[src/rtl/alu_frame_tx_if.sv]
// Byte-stream handshake between alu_frame_tx and its consumer.
// Master drives the byte and its framing marks; slave returns ready.
interface alu_frame_tx_if;
  logic       tx_valid;
  logic       tx_ready;
  logic [7:0] tx_data;
  logic       tx_sof;
  logic       tx_eof;

  modport master (
    output tx_valid,
    output tx_data,
    output tx_sof,
    output tx_eof,
    input  tx_ready
  );

  modport slave (
    input  tx_valid,
    input  tx_data,
    input  tx_sof,
    input  tx_eof,
    output tx_ready
  );
endinterface

[src/rtl/alu_frame_tx.sv]
// ALU framer output stage: word FIFO plus byte serializer that adds
// a header byte and an XOR checksum trailer to each frame.
module alu_frame_tx #(
  parameter int         FIFO_DEPTH = 8,
  parameter logic [7:0] HDR_BYTE   = 8'hA5
) (
  input  logic          clk,
  input  logic          rst,
  input  logic          frame,
  input  logic [31:0]   frame_data,
  alu_frame_tx_if.master tx,
  output logic          fifo_full,
  output logic          ovfl,
  output logic [15:0]   frame_cnt
);

  localparam int AW = $clog2(FIFO_DEPTH);
  localparam logic [AW:0] DEPTH_C = (AW+1)'(FIFO_DEPTH);

  localparam logic [1:0] T_DAT = 2'b00;
  localparam logic [1:0] T_SOF = 2'b01;
  localparam logic [1:0] T_EOF = 2'b10;

  typedef enum logic [1:0] {
    IDLE,
    HDR,
    DATA,
    CSUM
  } state_e;

  logic [33:0] mem_q [FIFO_DEPTH];
  logic [AW:0] wr_q;
  logic [AW:0] rd_q;
  logic [AW:0] count;
  logic        empty;
  logic        full;

  logic        frame_q;
  state_e      state_q;
  logic [1:0]  idx_q;
  logic [31:0] cur_q;
  logic [7:0]  csum_q;
  logic        vld_q;
  logic [7:0]  data_q;
  logic        sof_q;
  logic        eof_q;
  logic        ovfl_q;
  logic [15:0] cnt_q;

  logic        push_req;
  logic        push;
  logic        pop;
  logic        accept;
  logic [33:0] push_word;
  logic [33:0] head;
  logic [31:0] shifted;
  logic [7:0]  byte_d;

  assign count = wr_q - rd_q;
  assign empty = (wr_q == rd_q);
  assign full  = (count == DEPTH_C);
  assign head  = mem_q[rd_q[AW-1:0]];

  // A falling frame edge still writes, as a data-less EOF marker
  assign push_req  = frame | frame_q;
  assign push_word = frame ? {(frame_q ? T_DAT : T_SOF), frame_data}
                           : {T_EOF, 32'h0};

  assign pop    = (state_q == IDLE) && !empty;
  assign push   = push_req && (!full || pop);
  assign accept = vld_q && tx.tx_ready;

  assign shifted = cur_q << {idx_q + 2'd1, 3'b000};
  assign byte_d  = shifted[31:24];

  always_ff @(posedge clk) begin
    if (push) begin
      mem_q[wr_q[AW-1:0]] <= push_word;
    end
  end

  always_ff @(posedge clk) begin
    if (rst) begin
      frame_q <= 1'b0;
      wr_q    <= '0;
      rd_q    <= '0;
      state_q <= IDLE;
      idx_q   <= 2'd0;
      cur_q   <= 32'h0;
      csum_q  <= 8'h00;
      vld_q   <= 1'b0;
      data_q  <= 8'h00;
      sof_q   <= 1'b0;
      eof_q   <= 1'b0;
      ovfl_q  <= 1'b0;
      cnt_q   <= 16'h0;
    end else begin
      frame_q <= frame;
      if (push) wr_q <= wr_q + 1'b1;
      if (pop)  rd_q <= rd_q + 1'b1;
      if (push_req && full && !pop) ovfl_q <= 1'b1;

      unique case (state_q)
        IDLE: begin
          if (pop) begin
            cur_q <= head[31:0];
            case (head[33:32])
              T_SOF: begin
                state_q <= HDR;
                csum_q  <= 8'h00;
                vld_q   <= 1'b1;
                data_q  <= HDR_BYTE;
                sof_q   <= 1'b1;
              end
              T_DAT: begin
                state_q <= DATA;
                idx_q   <= 2'd0;
                vld_q   <= 1'b1;
                data_q  <= head[31:24];
              end
              T_EOF: begin
                state_q <= CSUM;
                vld_q   <= 1'b1;
                data_q  <= csum_q;
                eof_q   <= 1'b1;
              end
              default: ;
            endcase
          end
        end
        HDR: begin
          if (accept) begin
            state_q <= DATA;
            idx_q   <= 2'd0;
            data_q  <= cur_q[31:24];
            sof_q   <= 1'b0;
          end
        end
        DATA: begin
          if (accept) begin
            csum_q <= csum_q ^ data_q;
            if (idx_q == 2'd3) begin
              state_q <= IDLE;
              vld_q   <= 1'b0;
            end else begin
              idx_q  <= idx_q + 2'd1;
              data_q <= byte_d;
            end
          end
        end
        CSUM: begin
          if (accept) begin
            csum_q  <= 8'h00;
            cnt_q   <= cnt_q + 16'd1;
            state_q <= IDLE;
            vld_q   <= 1'b0;
            eof_q   <= 1'b0;
          end
        end
        default: state_q <= IDLE;
      endcase
    end
  end

  assign tx.tx_valid = vld_q;
  assign tx.tx_data  = data_q;
  assign tx.tx_sof   = sof_q;
  assign tx.tx_eof   = eof_q;
  assign fifo_full   = full;
  assign ovfl        = ovfl_q;
  assign frame_cnt   = cnt_q;

endmodule

[src/flat_wrapper.sv]
// flat-port wrapper written by rule: the top's interface ports become plain ports
module alu_frame_tx_flat 
#(
  parameter int         FIFO_DEPTH = 8,
  parameter logic [7:0] HDR_BYTE   = 8'hA5
)
  (clk, rst, frame, frame_data, fifo_full, ovfl, frame_cnt, tx_tx_valid, tx_tx_data, tx_tx_sof, tx_tx_eof, tx_tx_ready);
  alu_frame_tx_if tx_i ();
  input  logic clk;
  input  logic rst;
  input  logic frame;
  input  logic [31:0] frame_data;
  output logic fifo_full;
  output logic ovfl;
  output logic [15:0] frame_cnt;
  output wire logic [$bits(tx_i.tx_valid)-1:0] tx_tx_valid;
  output wire logic [$bits(tx_i.tx_data)-1:0] tx_tx_data;
  output wire logic [$bits(tx_i.tx_sof)-1:0] tx_tx_sof;
  output wire logic [$bits(tx_i.tx_eof)-1:0] tx_tx_eof;
  input wire logic [$bits(tx_i.tx_ready)-1:0] tx_tx_ready;
  assign tx_tx_valid = tx_i.tx_valid;
  assign tx_tx_data = tx_i.tx_data;
  assign tx_tx_sof = tx_i.tx_sof;
  assign tx_tx_eof = tx_i.tx_eof;
  assign tx_i.tx_ready = tx_tx_ready;
  alu_frame_tx #(.FIFO_DEPTH(FIFO_DEPTH), .HDR_BYTE(HDR_BYTE)) u_core (.clk(clk), .rst(rst), .frame(frame), .frame_data(frame_data), .tx(tx_i), .fifo_full(fifo_full), .ovfl(ovfl), .frame_cnt(frame_cnt));
endmodule
[config.mk]
export PLATFORM = asap7
export DESIGN_NAME = alu_frame_tx_flat
export DESIGN_NICKNAME = d
export VERILOG_FILES = /design/src/rtl/alu_frame_tx_if.sv /design/src/rtl/alu_frame_tx.sv /design/src/flat_wrapper.sv
export SDC_FILE = /design/constraint.sdc
export NUM_CORES = 1
export LEC_CHECK = 0
export BUFFER_PORTS_ARGS = -buffer_cell BUFx3_ASAP7_75t_R
export CORE_MARGIN = 0.5
export CORE_UTILIZATION = 57
export CORNER = TC
export CTS_BUF_LIST = BUFx8_ASAP7_75t_R
export DETAILED_ROUTE_END_ITERATION = 8
export GPL_ROUTABILITY_DRIVEN = 0
export GPL_TIMING_DRIVEN = 0
export PLACE_DENSITY = 0.76
export SYNTH_ARGS = -nofsm -noshare
export SYNTH_HDL_FRONTEND = slang
export SYNTH_SLANG_ARGS = --single-unit
[constraint.sdc]
# times in ps, capacitances in fF
create_clock -name clk -period 450 [get_ports clk]
set_input_delay 0 -clock clk [delete_from_list [all_inputs] [get_ports clk]]
set_output_delay 0 -clock clk [all_outputs]
set_load 0.5 [all_outputs]
==> results of run 1 <==
-- what timing repair did --
| action | 4_1_cts | 5_1_grt |
|---|---|---|
| hold endpoints to repair | 276 | 0 |
| hold buffers | 111 | 0 |
| setup buffers | 0 | 0 |
-- where the power goes --
group,switching [mW],internal [mW],total [mW]
sequential,0.206,1.45,1.66
clock,0.331,0.460,0.790
combinational,0.765,0.828,1.59
-- cell usage after synthesis --
cell / count
DFFHQNx1: 356
AO21x1: 286
NOR2x1: 240
NAND2x1: 239
INVx1: 191
OA211x2: 177
BUFx2: 144
OA21x2: 69
OR3x1: 63
AND2x2: 52
AND3x1: 42
AO33x2: 17
OR2x2: 16
OR4x1: 12
AND4x1: 9
XNOR2x2: 9
OA22x2: 8
XOR2x2: 7
BUFx3: 5
NOR3x1: 5
OAI21x1: 5
OR5x1: 5
AND5x1: 4
AO22x1: 1
AO32x1: 1
NAND3x1: 1
OA33x2: 1
XNOR2x1: 1
-- cell families (layout without fill, tap and decap cells) --
family,count (synthesis),count (layout)
AND/OR/NAND/NOR,688,688
AO/OA/AOI/OAI,565,565
flip-flops,356,356
buffers and inverters,340,585
XOR/XNOR,17,17
-- layout make-up --
type | count | share of cell area (%)
Tap cell | 152 | 1.62
Sequential cell | 356 | 38.0
Multi-Input combinational cell | 1270 | 44.3
Clock inverter | 10 | 0.165
Inverter | 191 | 3.05
Buffer | 149 | 4.00
Clock buffer | 61 | 3.90
Timing Repair Buffer | 174 | 4.97
-- through the flow --
step / util, % / hold WS (ps)
CTS: 64.6 / 0.781
detailed placement: 60.1 / 26.1
global route: 64.6 / 0.574
floorplan: - / 16.7
global placement: 60.1 / 26.5
finish: 64.6 / 3.21
-- routing by layer --
layer,global-route usage [%],vias to the layer above,share of wire (%)
M1,-,7005,-
M5,2.56,6,2.1
M6,0,0,0.068
M4,3.97,128,14
M3,29.9,1347,48
M2,34.7,9808,36
M7,0,-,0
-- worst min-delay path by stage --
stage	depth (start not counted)	start	to	slack, ps
after detailed placement	2	rst	u_core.tx.tx_sof$_SDFFE_PP0P_	26
after global placement	2	rst	u_core.tx.tx_sof$_SDFFE_PP0P_	27
final	5	frame_data[2]	u_core.mem_q[3][2]$_DFFE_PP_	3
after floorplan	2	frame	u_core.mem_q[7][33]$_DFFE_PP_	17
after CTS	5	frame_data[2]	u_core.mem_q[3][2]$_DFFE_PP_	0.8
after global routing	5	frame_data[2]	u_core.mem_q[3][2]$_DFFE_PP_	0.6
-- critical path: stages, from the launching register on --
cell,delay (ps)
DFFHQNx1,54
BUFx2,38
NAND2x1,28
AND5x1,53
NOR2x1,34
AND4x1,28
BUFx2,27
BUFx2,42
BUFx2,45
OA21x2,32
-- sequential cells by signal (all words and copies together), names as in the netlist, named ones only --
name and count:
u_core.wr_q 4, u_core.csum_q 8, u_core.tx.tx_valid 1, u_core.idx_q 2, u_core.cur_q 32, u_core.tx.tx_eof 1
u_core.frame_q 1, u_core.state_q 2, u_core.mem_q 272, u_core.ovfl 1, u_core.tx.tx_data 8, u_core.rd_q 4
u_core.tx.tx_sof 1, u_core.frame_cnt 16
==> flow_summary.rst, run 1 <==
.. list-table::
   :header-rows: 1

   * - Metric
     - Value
   * - DRT Wirelength
     - 5850 um
   * - Length of the first detailed-routing pass in iterations
     - 4
   * - Maximum clock rate
     - 2.50 GHz
   * - Critical path startpoint
     - u_core.state_q[1]$_SDFFE_PP0P_
   * - Final setup fails
     - 0
   * - Overall power consumption
     - 4.04 mW
   * - Horizontal die dimension
     - 21.7 um
   * - Quantity of I/O buffers inserted on ports
     - 63
   * - Global-route wire length before repair
     - 8730 um
   * - Type of the worst setup path
     - reg -> reg
   * - Largest buffer count on any clock path
     - 3
   * - Post-layout minimum cycle time
     - 400 ps
   * - Share of synthesized area occupied by flip-flops and latches
     - 42.5%
   * - Critical Path RT
     - 528 ps
   * - Run status
     - completed
   * - HPWL Detailed
     - 4130 um
   * - Library cell occupying the most area in the post-synthesis netlist
     - DFFHQNx1
   * - Avg Cell Area, Syn
     - 0.124 sq um
   * - Flip-flop and latch area
     - 104 sq um
   * - Share of the clock period used by the worst path after layout
     - 88.8%
   * - Max Clock Skew
     - 5.92 ps
   * - Setup WS pre-CTS
     - 60.0 ps
   * - Placeable core region
     - 423 sq um
   * - Average via count per standard cell
     - 7.74
   * - Startpoint of the most critical register-to-register path
     - u_core.state_q[1]$_SDFFE_PP0P_
   * - Worst min-delay path class
     - in -> reg
   * - Final std cell area, no fill
     - 274 sq um
   * - Total number of vias
     - 18294
   * - Register-to-Register Path Depth
     - 9
   * - Startpoint types
     - flop
   * - Post-synthesis to final-layout area growth
     - 11.9%
   * - Number of global-route vias before repair
     - 16405
   * - Full die area
     - 471 sq um
   * - Detailed-route DRC error count
     - 0
   * - All-Layer GR Usage
     - 14.6%
   * - Termination of the worst setup path
     - u_core.mem_q[1][33]$_DFFE_PP_
   * - Pin count of the biggest net entering global routing
     - 12
   * - Post-synth cell types
     - 28
   * - Routed wire length on M3
     - 2830 um
   * - I/O pin total
     - 65
   * - Power per cell area
     - 14800 nW/um^2
   * - Quantity of gates resized following cts
     - 0
   * - TritonCTS clock tree
     - done
   * - Post-Synthesis Cell Area
     - 244 sq um
   * - Clk Latency, worst-skew pair
     - 86 ps
   * - Clk root buf
     - BUFx8
   * - Non-filler cells, final
     - 2363
   * - Post-synthesis compound-gate area fraction
     - 23.5%
   * - Starting utilization of the core area
     - 57.7%
   * - Remaining global-route overflow
     - 0
   * - Area fraction of the dominant cell type after synthesis
     - 42.5%
   * - Deepest level of the CTS H-tree
     - 2
   * - Fraction of layout instances using a drive strength above 1
     - 33.5%
   * - Total M4 wirelength after detailed routing
     - 816 um
   * - CP Max Fanout
     - 10
   * - Arrival time at the worst endpoint
     - 477 ps
   * - Number of max-slew violations in the final report
     - 0
   * - CTS buffer count
     - 43
   * - Cell count after placement
     - 2181
   * - Post-layout net count
     - 2221
   * - Dominant combinational cell family by area after synthesis
     - simple AND/OR/NAND/NOR gates
   * - M2 Wirelength
     - 2080 um
   * - Transition time at the pin with the least slew margin
     - 82.9 ps
   * - Nature of the critical path endpoint
     - flop
   * - Final antenna-violating net count
     - 0
   * - LEAKAGE
     - 245 nW
   * - Clock net sink count
     - 356
   * - Fillers
     - 2225
   * - Row cnt
     - 76
   * - Tightest slew margin relative to the limit
     - 74.1%
   * - Max cap viols
     - 0
   * - Instance area at placement
     - 254 sq um
   * - Number of DRC violations after detailed-routing iteration 0
     - 444
   * - Cells after synthesis
     - 1966
   * - Share of synthesized cell area in and, or, nand and nor gates
     - 25.0%
   * - Register bit count reported by yosys
     - 356
   * - # diodes
     - 0
   * - Post-synth net total
     - 2002
   * - Peak supply drop
     - 5.81 mV
   * - XOR/XNOR Fraction of Synth Area
     - 1.12%
   * - DR WL/cell
     - 2.48 um
   * - Most used cells in the layout excluding fill and tap cells
     - DFFHQNx1 (356), AO21x1 (286), BUFx2 (255)
   * - Area of combinational cells with multiple inputs
     - 121 sq um
   * - Slack of the critical path
     - 50.2 ps
   * - RSZ-0062 raised after global routing
     - no
   * - Critical R2R Capture
     - u_core.mem_q[1][33]$_DFFE_PP_
   * - Final hold violation count
     - 0
   * - Register clock-pin slew on the reported worst setup and hold paths
     - 15 ps
   * - Count of synthesis-stage warnings from yosys
     - 1
   * - Most area-consuming cells after synthesis
     - DFFHQNx1 (42%), AO21x1 (10%), NOR2x1 (8.6%)
   * - Register-to-register setup slack
     - 50 ps
   * - Most frequent standard cell in the layout excluding fill and tap cells
     - DFFHQNx1
   * - Adder-cell share of the synthesized area
     - 0%
   * - Total Negative Setup Slacks
     - 0 ps
   * - Die Ht
     - 21.7 um
(Power assumes the default switching activity.)
==> run 2, diff against run 1 <==
--- a/config.mk
+++ b/config.mk
@@ -6,14 +6,15 @@
 export NUM_CORES = 1
 export LEC_CHECK = 0
 export BUFFER_PORTS_ARGS = -buffer_cell BUFx3_ASAP7_75t_R
+export CELL_PAD_IN_SITES_DETAIL_PLACEMENT = 1
+export CELL_PAD_IN_SITES_GLOBAL_PLACEMENT = 1
 export CORE_MARGIN = 0.5
-export CORE_UTILIZATION = 57
+export CORE_UTILIZATION = 51
 export CORNER = TC
 export CTS_BUF_LIST = BUFx8_ASAP7_75t_R
 export DETAILED_ROUTE_END_ITERATION = 8
-export GPL_ROUTABILITY_DRIVEN = 0
 export GPL_TIMING_DRIVEN = 0
-export PLACE_DENSITY = 0.76
+export PLACE_DENSITY_LB_ADDON = 0.1
 export SYNTH_ARGS = -nofsm -noshare
 export SYNTH_HDL_FRONTEND = slang
 export SYNTH_SLANG_ARGS = --single-unit
==> run 2 against run 1 <==
Compared with the run above:
- non-clock buffer count rose by 4
- clock power is 8.1% lower
- power shrank 1.1%
- largest cell class unchanged
==> flow_summary.rst, run 2 (synthesis gave the netlist of run 1 again) <==
.. list-table::
   :header-rows: 1

   * - Metric
     - Value
   * - DRT Wirelength
     - 6450 um (+10%)
   * - Deepest level of the CTS H-tree
     - 2 (unchanged)
   * - Final setup fails
     - 0 (unchanged)
   * - Final antenna-violating net count
     - 0 (unchanged)
   * - Post-CTS Hold Buffers
     - 114 (+2.7%)
   * - I/O pin total
     - 65 (unchanged)
   * - Final hold violation count
     - 0 (unchanged)
   * - HPWL Detailed
     - 4570 um (+11%)
   * - CTS buffer count
     - 45 (+4.7%)
   * - Share of the clock period used by the worst path after layout
     - 88.4% (-0.48 points)
   * - GPL Wtd Cong
     - 0.607
   * - Clk root buf
     - BUFx8
   * - Clock net sink count
     - 356 (unchanged)
   * - Detailed-route DRC error count
     - 0 (unchanged)
   * - All-Layer GR Usage
     - 14.6% (-0.017 points)
   * - Full die area
     - 524 sq um (+11%)
   * - Fraction of layout instances using a drive strength above 1
     - 33.3% (-0.24 points)
   * - Global-route wire length before repair
     - 9580 um (+9.8%)
   * - Post-layout net count
     - 2227 (+0.27%)
   * - Number of setup buffers added after CTS
     - 0 (unchanged)
   * - Termination of the worst setup path
     - u_core.mem_q[1][33]$_DFFE_PP_
   * - Row cnt
     - 80 (+5.3%)
   * - Post-synthesis to final-layout area growth
     - 11.7%
   * - Largest buffer count on any clock path
     - 3 (unchanged)
   * - RSZ-0062 raised after global routing
     - no
   * - Quantity of I/O buffers inserted on ports
     - 63 (unchanged)
   * - Nature of the critical path endpoint
     - flop
   * - Critical path startpoint
     - u_core.state_q[1]$_SDFFE_PP0P_
   * - Peak supply drop
     - 5.92 mV (+2.0%)
   * - Register-to-Register Path Depth
     - 9 (unchanged)
   * - # diodes
     - 0 (unchanged)
   * - Register clock-pin slew on the reported worst setup and hold paths
     - 15 ps (about the same)
   * - Number of DRC violations after detailed-routing iteration 0
     - 432 (-2.7%)
   * - Critical Path RT
     - 529 ps (+2 ps)
   * - Starting utilization of the core area
     - 51.9% (-5.9 points)
   * - Arrival time at the worst endpoint
     - 477 ps (about the same)
   * - Number of global-route vias before repair
     - 17012 (+3.7%)
   * - Horizontal die dimension
     - 22.9 um (+5.5%)
   * - Transition time at the pin with the least slew margin
     - 86.0 ps (+3.16 ps)
   * - Number of flip-flops in the largest register
     - 272 (unchanged)
   * - Max Clock Skew
     - 5.51 ps (-0.409 ps)
   * - Quantity of gates resized following cts
     - 0 (unchanged)
   * - Worst min-delay path class
     - in -> reg
   * - LEAKAGE
     - 243 nW (-0.68%)
   * - Power per cell area
     - 14600 nW/um^2 (-0.88%)
   * - Most used cells in the layout excluding fill and tap cells
     - DFFHQNx1 (356), AO21x1 (286), BUFx2 (259)
   * - Number of max-slew violations in the final report
     - 0 (unchanged)
   * - Maximum clock rate
     - 2.52 GHz (+0.54%)
   * - Startpoint of the tightest hold check path
     - frame_data[19]
   * - Post-layout minimum cycle time
     - 398 ps (-2.17 ps)
   * - Die Ht
     - 22.9 um (+5.5%)
   * - Type of the worst setup path
     - reg -> reg
   * - Total number of vias
     - 18206 (-0.48%)
   * - Run status
     - completed
   * - Length of the first detailed-routing pass in iterations
     - 6 (+2)
   * - Most frequent standard cell in the layout excluding fill and tap cells
     - DFFHQNx1
   * - Tightest slew margin relative to the limit
     - 73.1% (-0.99 points)
   * - DR WL/cell
     - 2.72 um (+9.8%)
   * - Startpoint of the most critical register-to-register path
     - u_core.state_q[1]$_SDFFE_PP0P_
   * - Register-to-register setup slack
     - 52 ps (+2 ps)
   * - Remaining global-route overflow
     - 0 (unchanged)
   * - Final cell utilization of the core
     - 57.9% (-6.7 points)
   * - CP Max Fanout
     - 10 (unchanged)
   * - Placeable core region
     - 471 sq um (+11%)
   * - Clk Latency, worst-skew pair
     - 86 ps (about the same)
   * - Pin count of the biggest net entering global routing
     - 12 (unchanged)
   * - Max cap viols
     - 0 (unchanged)
   * - Average via count per standard cell
     - 7.67 (-0.98%)
   * - TritonCTS clock tree
     - done
   * - Startpoint types
     - flop
   * - Total Negative Setup Slacks
     - 0 ps (unchanged)
   * - Critical R2R Capture
     - u_core.mem_q[1][33]$_DFFE_PP_
[run 2: worst min-delay path by stage]
stage / endpoint / slack, ps / depth (start not counted)
after floorplan: u_core.mem_q[7][33]$_DFFE_PP_ / 17 / 2
after global routing: u_core.mem_q[6][19]$_DFFE_PP_ / 1 / 5
after CTS: u_core.mem_q[1][19]$_DFFE_PP_ / 0.3 / 5
after global placement: u_core.tx.tx_sof$_SDFFE_PP0P_ / 31 / 2
after detailed placement: u_core.ovfl$_SDFFE_PP0P_ / 31 / 2
final: u_core.mem_q[6][19]$_DFFE_PP_ / 5 / 5
[run 2: power by group]
| part | internal (mW) | switching (mW) | leakage, nW | total (mW) |
|---|---|---|---|---|
| clock network | 0.392 | 0.335 | 12.9 | 0.726 |
| registers | 1.45 | 0.205 | 80.1 | 1.66 |
| logic | 0.829 | 0.783 | 150 | 1.61 |
| total | 2.67 | 1.32 | 243 | 3.99 |
[run 2: per-layer routing]
layer	track usage, %	share of wire (%)	wire (um)	vias to the layer above
M7	0	0	0	-
M6	0	0	0	0
M5	2.14	2.0	132	0
M4	3.15	9.9	640	120
M3	30.2	49	3140	985
M2	35.5	39	2540	10086
M1	-	-	-	7015
[run 2: final cells by class]
class | count | area [sq um]
Buffer | 149 | 10.9
Clock buffer | 51 | 8.92
Clock inverter | 20 | 0.991
Fill cell | 3491 | 198
Inverter | 191 | 8.35
Multi-Input combinational cell | 1270 | 121
Sequential cell | 356 | 104
Tap cell | 160 | 4.67
Timing Repair Buffer | 178 | 13.9
[run 2: worst max-delay path, stage by stage, from the launching register on]
cell and delay [ps]:
DFFHQNx1 54, BUFx2 37, NAND2x1 29, AND5x1 54, NOR2x1 34, AND4x1 29, BUFx2 25, BUFx2 40
BUFx2 47, OA21x2 32
[run 2: through the flow]
step,power [mW],hold slack [ps],cells,instance area (sq um),worst slack [ps]
3_3_place_gp,3.24,30.6,2189,255,62.6
6_report,3.99,5.38,2375,273,52.4
3_5_place_dp,3.26,30.6,2189,255,60.3
5_1_grt,4.12,1.07,2375,273,39.6
4_1_cts,3.99,0.269,2374,273,57.2
2_1_floorplan,2.99,16.7,1966,244,98.7
